$ cat src/rtl/coin_pkg.sv
// Shared definitions for the coin signalling link: colour codes, frame encodings and
// transmitter states. The transmitter and the decoder both import this package.
package coin_pkg;

  localparam logic [1:0] COLOR_00  = 2'b00;
  localparam logic [1:0] COLOR_01  = 2'b01;
  localparam logic [1:0] COLOR_10  = 2'b10;
  localparam logic [1:0] COLOR_INV = 2'b11;

  localparam int FRAME_BITS = 3;

  localparam logic [FRAME_BITS-1:0] ENC_01_DEF = 3'b001;
  localparam logic [FRAME_BITS-1:0] ENC_10_DEF = 3'b011;

  typedef enum logic [1:0] {
    IDLE,
    START,
    BIT,
    GAP
  } state_e;

  // Colour 00 is fixed at all-zero; the invalid colour maps to zero but is never framed.
  function automatic logic [FRAME_BITS-1:0] encode_color(
    input logic [1:0]            color,
    input logic [FRAME_BITS-1:0] enc_01,
    input logic [FRAME_BITS-1:0] enc_10
  );
    case (color)
      COLOR_01: return enc_01;
      COLOR_10: return enc_10;
      default:  return '0;
    endcase
  endfunction

endpackage

$ cat src/rtl/coin_tx.sv
// Coin frame transmitter: accepts a colour over valid/ready and sends a start pulse
// followed by the colour's 3-bit pattern MSB first, then holds off for GAP_CYCLES.
module coin_tx
  import coin_pkg::*;
#(
  parameter int                    GAP_CYCLES = 2,
  parameter logic [FRAME_BITS-1:0] ENC_01     = ENC_01_DEF,
  parameter logic [FRAME_BITS-1:0] ENC_10     = ENC_10_DEF
) (
  input  logic       clk,
  input  logic       rst_n,
  input  logic       req_valid,
  input  logic [1:0] req_color,
  output logic       req_ready,
  output logic       start,
  output logic       coin,
  output logic       busy,
  output logic       err
);

  localparam int GW = (GAP_CYCLES > 1) ? $clog2(GAP_CYCLES) : 1;
  localparam logic [GW-1:0] GAP_LAST = GW'((GAP_CYCLES > 0) ? GAP_CYCLES - 1 : 0);
  localparam int CW = $clog2(FRAME_BITS);
  localparam logic [CW-1:0] CNT_TOP = CW'(FRAME_BITS - 1);

  state_e                state_q, state_d;
  logic [FRAME_BITS-1:0] pattern_q, pattern_d;
  logic [CW-1:0]         cnt_q, cnt_d;
  logic [GW-1:0]         gap_q, gap_d;
  logic                  err_d;

  always_comb begin
    state_d   = state_q;
    pattern_d = pattern_q;
    cnt_d     = cnt_q;
    gap_d     = gap_q;
    err_d     = 1'b0;
    unique case (state_q)
      IDLE: begin
        if (req_valid) begin
          if (req_color == COLOR_INV) begin
            err_d = 1'b1;
          end else begin
            pattern_d = encode_color(req_color, ENC_01, ENC_10);
            state_d   = START;
          end
        end
      end
      START: begin
        state_d = BIT;
        cnt_d   = CNT_TOP;
      end
      BIT: begin
        if (cnt_q == '0) begin
          gap_d   = '0;
          state_d = (GAP_CYCLES == 0) ? IDLE : GAP;
        end else begin
          cnt_d = cnt_q - CW'(1);
        end
      end
      GAP: begin
        if (gap_q == GAP_LAST) state_d = IDLE;
        else                   gap_d   = gap_q + GW'(1);
      end
      default: state_d = IDLE;
    endcase
  end

  // Outputs are decoded from the next state so every port comes straight from a flop.
  always_ff @(posedge clk or negedge rst_n) begin
    if (!rst_n) begin
      state_q   <= IDLE;
      pattern_q <= '0;
      cnt_q     <= '0;
      gap_q     <= '0;
      start     <= 1'b0;
      coin      <= 1'b0;
      busy      <= 1'b0;
      err       <= 1'b0;
      req_ready <= 1'b1;
    end else begin
      state_q   <= state_d;
      pattern_q <= pattern_d;
      cnt_q     <= cnt_d;
      gap_q     <= gap_d;
      start     <= (state_d == START);
      coin      <= (state_d == BIT) && pattern_d[cnt_d];
      busy      <= (state_d != IDLE);
      err       <= err_d;
      req_ready <= (state_d == IDLE);
    end
  end

endmodule

$ cat config.mk
export PLATFORM = ihp-sg13g2
export DESIGN_NAME = coin_tx
export DESIGN_NICKNAME = d
export VERILOG_FILES = /design/src/rtl/coin_pkg.sv /design/src/rtl/coin_tx.sv
export SDC_FILE = /design/constraint.sdc
export NUM_CORES = 1
export LEC_CHECK = 0
export ABC_AREA = 1
export BUFFER_PORTS_ARGS = -buffer_cell sg13g2_buf_4
export CAP_MARGIN = 30
export CORE_AREA = 20 20 83 86
export DETAILED_ROUTE_END_ITERATION = 7
export DIE_AREA = 0 0 103 106
export SYNTH_ARGS = -nofsm -noshare
export SYNTH_HDL_FRONTEND = slang
export SYNTH_SLANG_ARGS = --single-unit
$ cat constraint.sdc
create_clock -name clk -period 1.4 [get_ports clk]
set_clock_uncertainty 0.1 [all_clocks]
set_input_delay 0 -clock clk [delete_from_list [all_inputs] [get_ports clk]]
set_output_delay 0 -clock clk [all_outputs]
set_load 0.005 [all_outputs]
==> results of run 1 <==
through the flow:
stage | power (mW) | worst slack, ns | hold slack, ns | utilization, % | instances
after global routing | 1.38 | 0.228 | 0.0361 | 36.3 | 87
after CTS | 1.31 | 0.288 | 0.0239 | 36.3 | 87
after global placement | 1.18 | 0.454 | 0.0701 | 33.7 | 79
after floorplan | 1.06 | 0.528 | -0.00848 | - | 69
final | 1.30 | 0.291 | 0.0272 | 36.3 | 87
after detailed placement | 1.19 | 0.445 | 0.0697 | 33.7 | 79
cell families (layout without fill, tap and decap cells):
kind of cell | after synthesis | in the layout | share of synthesized area (%)
AO/OA/AOI/OAI | 1 | 1 | 0.801
flip-flops | 13 | 13 | 56.3
AND/OR/NAND/NOR | 44 | 44 | 36.2
buffers and inverters | 10 | 28 | 5.45
XOR/XNOR | 1 | 1 | 1.28
sequential cells by signal (all words and copies together), names as in the netlist:
name       flops
err            1
start          1
pattern_q      3
coin           1
gap_q          1
state_q        2
busy           1
cnt_q          2
req_ready      1
Yosys cell counts:
library cell / instances / share of area, %
nor2_2: 2 / 1.9
inv_4: 1 / 0.96
o21ai_1: 1 / 0.80
or2_1: 1 / 0.80
nor3_2: 1 / 1.4
nor2b_2: 2 / 2.2
xnor2_1: 1 / 1.3
inv_1: 8 / 3.8
nand2b_1: 1 / 0.80
nand2_2: 10 / 9.6
nor2_1: 3 / 1.9
inv_2: 1 / 0.64
dfrbpq_1: 13 / 56
nand2b_2: 2 / 2.6
nand3_1: 5 / 4.0
nand2_1: 17 / 11
metal layers:
layer | routed length, microns | vias up | GRT usage, %
Metal1 | - | 257 | -
Metal4 | 0 | 0 | 0
Metal3 | 751 | 0 | 4.11
Metal5 | 0 | - | 0
Metal2 | 822 | 180 | 5.15
how the worst max path moves through the flow:
stage                     startpoint    to  cells past startpoint
after floorplan           state_q[1]  coin                      9
after CTS                 state_q[0]   err                      4
after global placement    state_q[1]  coin                      7
after global routing      state_q[0]   err                      4
after detailed placement  state_q[0]  coin                      7
final                     state_q[0]   err                      4
cell type report:
type	instances	area (sq um)	share of cell area (%)
Sequential cell	13	637	46.6
Multi-Input combinational cell	46	434	31.7
Inverter	10	61.7	4.51
Clock inverter	1	5.44	0.398
Timing Repair Buffer	14	203	14.9
Clock buffer	3	27.2	1.99
where the power goes:
group	internal [mW]	switching, mW
clock	0.0452	0.0710
combinational	0.201	0.227
sequential	0.699	0.0552
total	0.945	0.353
worst min-delay path, stage by stage:
cell      delay, ns
buf_4          0.07
inv_1          0.04
nand2_1        0.05
nand2b_2       0.05
nand2_2        0.04
inv_1          0.03
==> impl_metrics.env, run 1 <==
export IMPL_reg2reg_depth=4
export IMPL_setup_violations_final=0
export IMPL_diodes=0
export IMPL_postSynthNetCount=74
export IMPL_rows=16
export IMPL_hp_class="primary input to flop"
export IMPL_critical_path_required_ns=1.35
export IMPL_grt_setup_unrepaired="false"
export IMPL_fp_dieH_microns=106
export IMPL_drv_cap=0
export IMPL_track_usage_pct=2.28
export IMPL_drc_errors=0
export IMPL_seq_area_frac_synth_pct=56.3
export IMPL_cts_htree_levels=1
export IMPL_fin_crit_sh_pct=79.2
export IMPL_hold_violations=0
export IMPL_min_to="pattern_q[1]"
export IMPL_core_area_sq_mm=0.00377
export IMPL_tns_ns=0
export IMPL_cp_num_buf_inv=1
export IMPL_cp_slowest_stage_delay_ns=0.36
export IMPL_grt_antenna_before_repair=0
export IMPL_endpoint_kind="flop"
export IMPL_cellLeakagePower_nw=159
export IMPL_finish_instance_area_sq_mm=0.00137
export IMPL_relSlewSlack_pct=90.6
export IMPL_hpwl_microns=1300
export IMPL_syn_cell_area_sq_mm=0.00113
export IMPL_critPathTopFamily="buffers and inverters"
export IMPL_tightest_slew_ns=0.237
export IMPL_die_area_sq_mm=0.0109
export IMPL_crit_top_cell="nor2_1"
export IMPL_hold_start="req_color[0]"
export IMPL_clkTransAtPathRegs_ns=0.07
export IMPL_fp_dieW_microns=103
export IMPL_drv_fanout=0
export IMPL_max_freq_ghz=0.902
export IMPL_path_max_fanout=6
export IMPL_drive_above_1_share_pct=35.6
export IMPL_cts_resized=0
export IMPL_clock_path_buffers=2
export IMPL_final_common_cell="nand2_1"
export IMPL_cp_data_arrival_time_ns=1.06
export IMPL_nFillCells=242
export IMPL_cts_buffers=3
export IMPL_routed_via_density=5.02
export IMPL_powerDensity_mw_per_mm2=949
export IMPL_n_tap_cell=0
export IMPL_vdd_ir_drop_worst_mv=7.34
export IMPL_syn_to_final_growth_pct=20.8
export IMPL_critPathSlowestCell="dlygate4sd3_1"
export IMPL_vias=437
export IMPL_start_util_pct=30.0
export IMPL_ys_types=16
export IMPL_r2r_start="state_q[0]"
export IMPL_drt_iter0_markers=26
export IMPL_fin_crit_ns=1.11
export IMPL_cp_start_kind="flop"
export IMPL_cts_tree="built"
export IMPL_postCtsSetupBuffers=0
export IMPL_rrSetupSlack_ns=0.29
export IMPL_final_nets=93
export IMPL_hold_depth=6
export IMPL_wl_microns=1570
export IMPL_ios=10
export IMPL_slew_violations=0
export IMPL_reg2reg_to="err"
export IMPL_syn_avg_cell_area_sq_um=16.4
export IMPL_grt_max_degree=9
export IMPL_netlist_instances=69
export IMPL_routedWlPerCell_microns=18.1
export IMPL_numPortBuffers=9
export IMPL_ant_nets=0
export IMPL_critPathKind="flop to flop"
export IMPL_place_area_sq_mm=0.00127
export IMPL_layout_common_cells="nand2_1, dfrbpq_1, nand2_2"
export IMPL_grt_pass1_wl_microns=2660
export IMPL_ys_seq_elements=13
export IMPL_cts_hold_buf=4
export IMPL_grt_pass1_vias=481
export IMPL_root_buffer="buf_2"
export IMPL_grt_overflow=0
export IMPL_yosysWarnings=1
export IMPL_status="finished clean"
export IMPL_dr_pass1_iters=2
export IMPL_routabilityCongestion=0.475
export IMPL_clkSinkCount=13
export IMPL_clock_latency_ns=0.17
export IMPL_cp_cell_sequence="nor2_1 > nand2_2 > nor2_1 > dlygate4sd3_1"
(Power assumes the default switching activity.)
==> inputs of run 2 (changes only) <==
- ABC_AREA: 1 -> 0
- clock period: 1.4 -> 0.9 ns (I/O delays scaled with it)
==> impl_metrics.env, run 2 <==
export IMPL_status="finished, violations left"
export IMPL_violations="hold timing, setup timing"
export IMPL_seq_area_frac_synth_pct=64.3
export IMPL_fin_crit_sh_pct=117
export IMPL_reg_largest_list="pattern_q (3), cnt_q (2), state_q (2)"
export IMPL_clock_path_buffers=2
export IMPL_postSynthNetCount=55
export IMPL_grt_use_metal2_pct=7.82
export IMPL_final_nets=93
export IMPL_reg2reg_depth=7
export IMPL_drt_iter0_markers=64
export IMPL_wl_microns=1920
export IMPL_max_freq_ghz=0.950
export IMPL_syn_cell_area_sq_um=991
export IMPL_setup_violations_final=6
export IMPL_rows=16
export IMPL_r2r_start="state_q[0]"
export IMPL_hold_depth=3
export IMPL_synthFlopType="dfrbpq_1"
export IMPL_synth_area_leader_cell="dfrbpq_1"
export IMPL_grt_pass1_wl_microns=2860
export IMPL_layout_common_cells="buf_1, dfrbpq_1, buf_4"
export IMPL_cellLeakagePower_nw=158
export IMPL_path_max_fanout=4
export IMPL_numPortBuffers=9
export IMPL_fp_dieW_microns=103
export IMPL_syn_avg_cell_area_sq_um=19.8
export IMPL_cp_start_kind="flop"
export IMPL_final_common_cell="buf_1"
export IMPL_vdd_ir_drop_worst_mv=8.12
export IMPL_min_to="err"
export IMPL_cts_tree="built"
export IMPL_synth_most_common_cell="dfrbpq_1"
export IMPL_cts_buffers=3
export IMPL_hold_start="req_color[0]"
export IMPL_grt_antenna_before_repair=0
export IMPL_ios=10
export IMPL_timing_final_ws_setup_ns=-0.152
export IMPL_power_total_mw=1.93
export IMPL_die_area_sq_mm=0.0109
export IMPL_drc_errors=0
export IMPL_endpoint_kind="flop"
export IMPL_ys_seq_elements=13
export IMPL_routabilityCongestion=0.463
export IMPL_core_area_sq_mm=0.00377
export IMPL_root_buffer="buf_2"
export IMPL_relSlewSlack_pct=94.2
export IMPL_grt_pass1_vias=458
export IMPL_drv_fanout=0
export IMPL_tightest_slew_ns=0.146
export IMPL_whs_ns=-0.119
export IMPL_grtUsagemetal4_pct=0
export IMPL_use_metal3_pct=3.26
export IMPL_yosys_top_cells_count="dfrbpq_1, a21oi_1, inv_1"
export IMPL_reg2reg_to="coin"
export IMPL_powerDensity_mw_per_mm2=1380
export IMPL_grt_overflow=0
export IMPL_top_register="pattern_q"
export IMPL_hold_violations=1
export IMPL_finish_instance_area_sq_mm=0.00139
export IMPL_track_usage_pct=2.59
export IMPL_n_tap_cell=0
export IMPL_largest_reg_flops=3
export IMPL_ys_types=19
export IMPL_routedWlPerCell_microns=22.1
export IMPL_critPathKind="flop to flop"
export IMPL_cp_data_arrival_time_ns=1.01
export IMPL_yosysWarnings=1
export IMPL_start_util_pct=26.2
export IMPL_critical_path_required_ns=0.86
export IMPL_hpwl_microns=1250
export IMPL_fin_crit_ns=1.05
export IMPL_dr_pass1_iters=4
export IMPL_drive_above_1_share_pct=27.6
export IMPL_slew_violations=0
export IMPL_grt_max_degree=8
export IMPL_syn_to_final_growth_pct=40.5
export IMPL_clock_latency_ns=0.17
export IMPL_netlist_instances=50
export IMPL_hp_class="primary input to flop"
export IMPL_synth_area_leaders="dfrbpq_1, a21oi_1, inv_1"
export IMPL_place_area_sq_mm=0.00121
export IMPL_global_route_peak_usage_layer="Metal2"
export IMPL_rrSetupSlack_ns=-0.15
export IMPL_cts_hold_buf=3
export IMPL_diodes=0
export IMPL_fp_dieH_microns=106
export IMPL_nFillCells=238
export IMPL_routed_via_density=5.69
export IMPL_drv_cap=0
export IMPL_clkTransAtPathRegs_ns=0.07
export IMPL_cts_htree_levels=1
export IMPL_ant_nets=0
export IMPL_yosys_area_top_type_share_pct=64.3
export IMPL_grt_setup_unrepaired="true"
export IMPL_clkSinkCount=13
export IMPL_vias=495
run 2: cell count changes in the layout (fill, tap and decap cells not counted), sizes merged, moves of 2 or more:
| cell | before | now |
|---|---|---|
| inv | 11 | 6 |
| a21oi | 0 | 7 |
| nand3 | 5 | 1 |
| buf | 13 | 33 |
| nand2 | 27 | 2 |
| and2 | 0 | 3 |
| o21ai | 1 | 3 |
| nor2 | 5 | 1 |
run 2: metal layers:
layer	wire length [microns]	part of all wire, %
Metal2	1050	55
Metal3	706	37
Metal4	160	8.3
Metal5	0	0
run 2: final cells by class:
class / count / area, sq um / share of cell area [%]
Sequential cell: 13 / 640 / 46.0
Timing Repair Buffer: 33 / 357 / 25.7
Multi-Input combinational cell: 32 / 332 / 23.9
Inverter: 5 / 29.0 / 2.09
Clock buffer: 3 / 27.2 / 1.96
Clock inverter: 1 / 5.44 / 0.391
run 2: report_power, final:
group / switching (mW) / internal [mW]
logic: 0.283 / 0.350
registers: 0.0662 / 1.04
clock network: 0.114 / 0.0703
total: 0.463 / 1.46
run 2: logic make-up after synthesis:
kind of cell	share of synthesized area [%]
AND/OR/NAND/NOR	18.5
flip-flops	64.3
AO/OA/AOI/OAI	12.5
buffers and inverters	2.75
multiplexers	2.01
run 2: worst max-delay path by stage:
stage               depth (start not counted)  endpoint  slack [ns]        from
floorplan                                   5      coin       -0.03  state_q[1]
global placement                            5      coin       -0.05  state_q[1]
detailed placement                          5      coin       -0.09  state_q[1]
CTS                                         5      coin        -0.1  state_q[0]
global route                                7      coin       -0.23  state_q[0]
finish                                      7      coin       -0.15  state_q[0]
run 2: stage by stage:
stage	cells	setup WS [ns]	TNS, ns	utilization [%]	hold WS [ns]
final	87	-0.152	-0.461	36.9	-0.119
after floorplan	50	-0.0277	-0.0277	-	-0.00556
after global routing	87	-0.231	-0.931	36.9	-0.131
after CTS	81	-0.0956	-0.196	34.9	-0.116
after detailed placement	71	-0.0865	-0.148	32.2	0.0739
after global placement	71	-0.0523	-0.0523	32.2	0.0719
run 2: worst max-delay path: stages (launching register included):
cell and delay (ns):
dfrbpq_2 0.22, buf_1 0.09, buf_1 0.07, and2_1 0.08, o21ai_1 0.10, nand2b_1 0.11, a21oi_1 0.09, a221oi_1 0.08
run 2: repair_timing:
item / 4_1_cts / 5_1_grt
gates resized for setup: 0 / 5
pin swaps: 4 / 5
setup buffers: 4 / 8
endpoints found under the setup margin: 4 / 9
hold endpoints to repair: 9 / 1
==> inputs of run 3 (changes only) <==
--- a/config.mk
+++ b/config.mk
@@ -10,4 +10,5 @@
 export CAP_MARGIN = 30
 export CORE_AREA = 20 20 83 86
+export CTS_BUF_LIST = sg13g2_buf_4
 export DETAILED_ROUTE_END_ITERATION = 7
 export DIE_AREA = 0 0 103 106
==> constraint.sdc (replaced) <==
create_clock -name clk -period 0.9 [get_ports clk]
set_clock_uncertainty 0.1 [all_clocks]
set_input_delay 0.27 -clock clk [delete_from_list [all_inputs] [get_ports clk]]
set_output_delay 0.27 -clock clk [all_outputs]
set_load 0.005 [all_outputs]
==> impl_metrics.env, run 3 (synthesized netlist as in run 2, its figures left out) <==
export IMPL_drive_above_1_share_pct=25.9
export IMPL_cts_hold_buf=0
export IMPL_clkTransAtPathRegs_ns=0.05
export IMPL_dr_pass1_iters=4
export IMPL_ios=10
export IMPL_start_util_pct=26.2
export IMPL_vias=432
export IMPL_cts_buffers=3
export IMPL_die_area_sq_mm=0.0109
export IMPL_use_metal3_pct=3.52
export IMPL_critical_path_required_ns=0.84
export IMPL_critPathTopFamily="compound AO/OA/AOI/OAI gates"
export IMPL_drc_errors=0
export IMPL_drv_fanout=0
export IMPL_hpwl_microns=1230
export IMPL_hold_start="pattern_q[1]"
export IMPL_clock_path_buffers=2
export IMPL_cp_data_arrival_time_ns=0.91
export IMPL_layout_common_cells="buf_1, buf_4, dfrbpq_1"
export IMPL_endpoint_kind="flop"
export IMPL_status="finished, violations left"
export IMPL_grt_pass1_wl_microns=2750
export IMPL_relSlewSlack_pct=93.7
export IMPL_vdd_ir_drop_worst_mv=4.71
export IMPL_grt_setup_unrepaired="true"
export IMPL_grt_overflow=0
export IMPL_path_max_fanout=5
export IMPL_dpl_worst_slack_ns=-0.162
export IMPL_grt_pass1_vias=479
export IMPL_largest_reg_flops=3
export IMPL_clock_latency_ns=0.18
export IMPL_hp_class="flop to flop"
export IMPL_cp_start_kind="flop"
export IMPL_routabilityCongestion=0.463
export IMPL_setup_violations_final=1
export IMPL_regArea_sq_um=640
export IMPL_final_common_cell="buf_1"
export IMPL_cellLeakagePower_nw=161
export IMPL_grt_max_degree=9
export IMPL_violations="setup timing"
export IMPL_drv_cap=0
export IMPL_nFillCells=242
export IMPL_diodes=0
export IMPL_final_nets=87
export IMPL_n_tap_cell=0
export IMPL_reg_largest_list="pattern_q (3), cnt_q (2), state_q (2)"
export IMPL_hold_depth=2
export IMPL_hold_violations=0
export IMPL_tightest_slew_ns=0.159
export IMPL_rows=16
export IMPL_fin_crit_sh_pct=108
export IMPL_fin_util_pct=35.1
export IMPL_routedWlPerCell_microns=19.8
export IMPL_whs_ns=0.193
export IMPL_timing_final_ws_setup_ns=-0.0723
export IMPL_cts_htree_levels=1
export IMPL_ant_nets=0
export IMPL_cts_tree="built"
export IMPL_core_area_sq_mm=0.00377
export IMPL_syn_to_final_growth_pct=33.9
export IMPL_global_route_peak_usage_layer="Metal2"
export IMPL_root_buffer="buf_4"
export IMPL_fp_dieW_microns=103
export IMPL_fp_dieH_microns=106
export IMPL_top_register="pattern_q"
export IMPL_slew_violations=0
export IMPL_critPathSlowestCell="dfrbpq_2"
export IMPL_powerDensity_mw_per_mm2=1450
export IMPL_wl_microns=1600
export IMPL_numPortBuffers=9
export IMPL_grt_use_metal2_pct=6.62
export IMPL_drt_iter0_markers=22
export IMPL_multiInputGateArea_sq_um=330
export IMPL_reg2reg_to="coin"
export IMPL_cp_slowest_stage_delay_ns=0.21
export IMPL_cp_num_buf_inv=1
export IMPL_grtUsagemetal4_pct=0
export IMPL_track_usage_pct=2.42
export IMPL_routed_via_density=5.33
export IMPL_critPathKind="flop to flop"
export IMPL_max_freq_ghz=1.03
export IMPL_grt_antenna_before_repair=0
export IMPL_min_to="pattern_q[1]"
export IMPL_r2r_start="state_q[1]"
export IMPL_cp_cell_sequence="buf_1 > a21oi_1 > nand2b_2 > a221oi_1"
export IMPL_reg2reg_depth=4
export IMPL_fin_crit_ns=0.972
export IMPL_cts_resized=0
export IMPL_clkSinkCount=13
export IMPL_rrSetupSlack_ns=-0.07
## run 3: stage by stage
stage                     cell area, sq um  power, mW  setup TNS, ns  cells
after floorplan                        998       1.41        -0.0277     50
after global placement                1260       1.65         -0.358     75
after detailed placement              1260       1.66         -0.405     75
after CTS                             1330       1.93        -0.0838     81
after global routing                  1330       2.03         -0.303     81
final                                 1330       1.92        -0.0723     81
## run 3: routing by layer
layer   wire [microns]  vias to the layer above
Metal5               0                        -
Metal4               0                        0
Metal3             673                        0
Metal2             927                      191
Metal1               -                      241
## run 3: power by group
| group | total (mW) | internal [mW] | switching (mW) |
|---|---|---|---|
| logic | 0.560 | 0.311 | 0.249 |
| registers | 1.11 | 1.05 | 0.0573 |
| clock network | 0.252 | 0.126 | 0.126 |
| total | 1.92 | 1.48 | 0.432 |
## run 3: worst max-delay path by stage
stage	startpoint	to	slack, ns	depth (start not counted)
after floorplan	state_q[1]	coin	-0.03	5
after global placement	req_color[0]	coin	-0.15	6
after detailed placement	req_color[0]	coin	-0.16	6
after CTS	state_q[1]	coin	-0.08	5
after global routing	state_q[1]	coin	-0.15	7
final	state_q[1]	coin	-0.07	4
## run 3: worst min-delay path: stages (launching register included)
cell,delay [ns]
dfrbpq_1,0.18
a21oi_1,0.04
a21oi_1,0.04
## run 3: final cells by class
type                       instances  area share, %
inverter                           5           2.05
sequential                        13           48.3
multi-input combinational         32           24.9
timing repair buffer              27           21.1
clock buffer                       3           3.28
clock inverter                     1          0.410
## run 3: repair_timing
action,CTS,global route
setup buffers,3,1
endpoints found under the setup margin,3,5
pin swaps,4,4
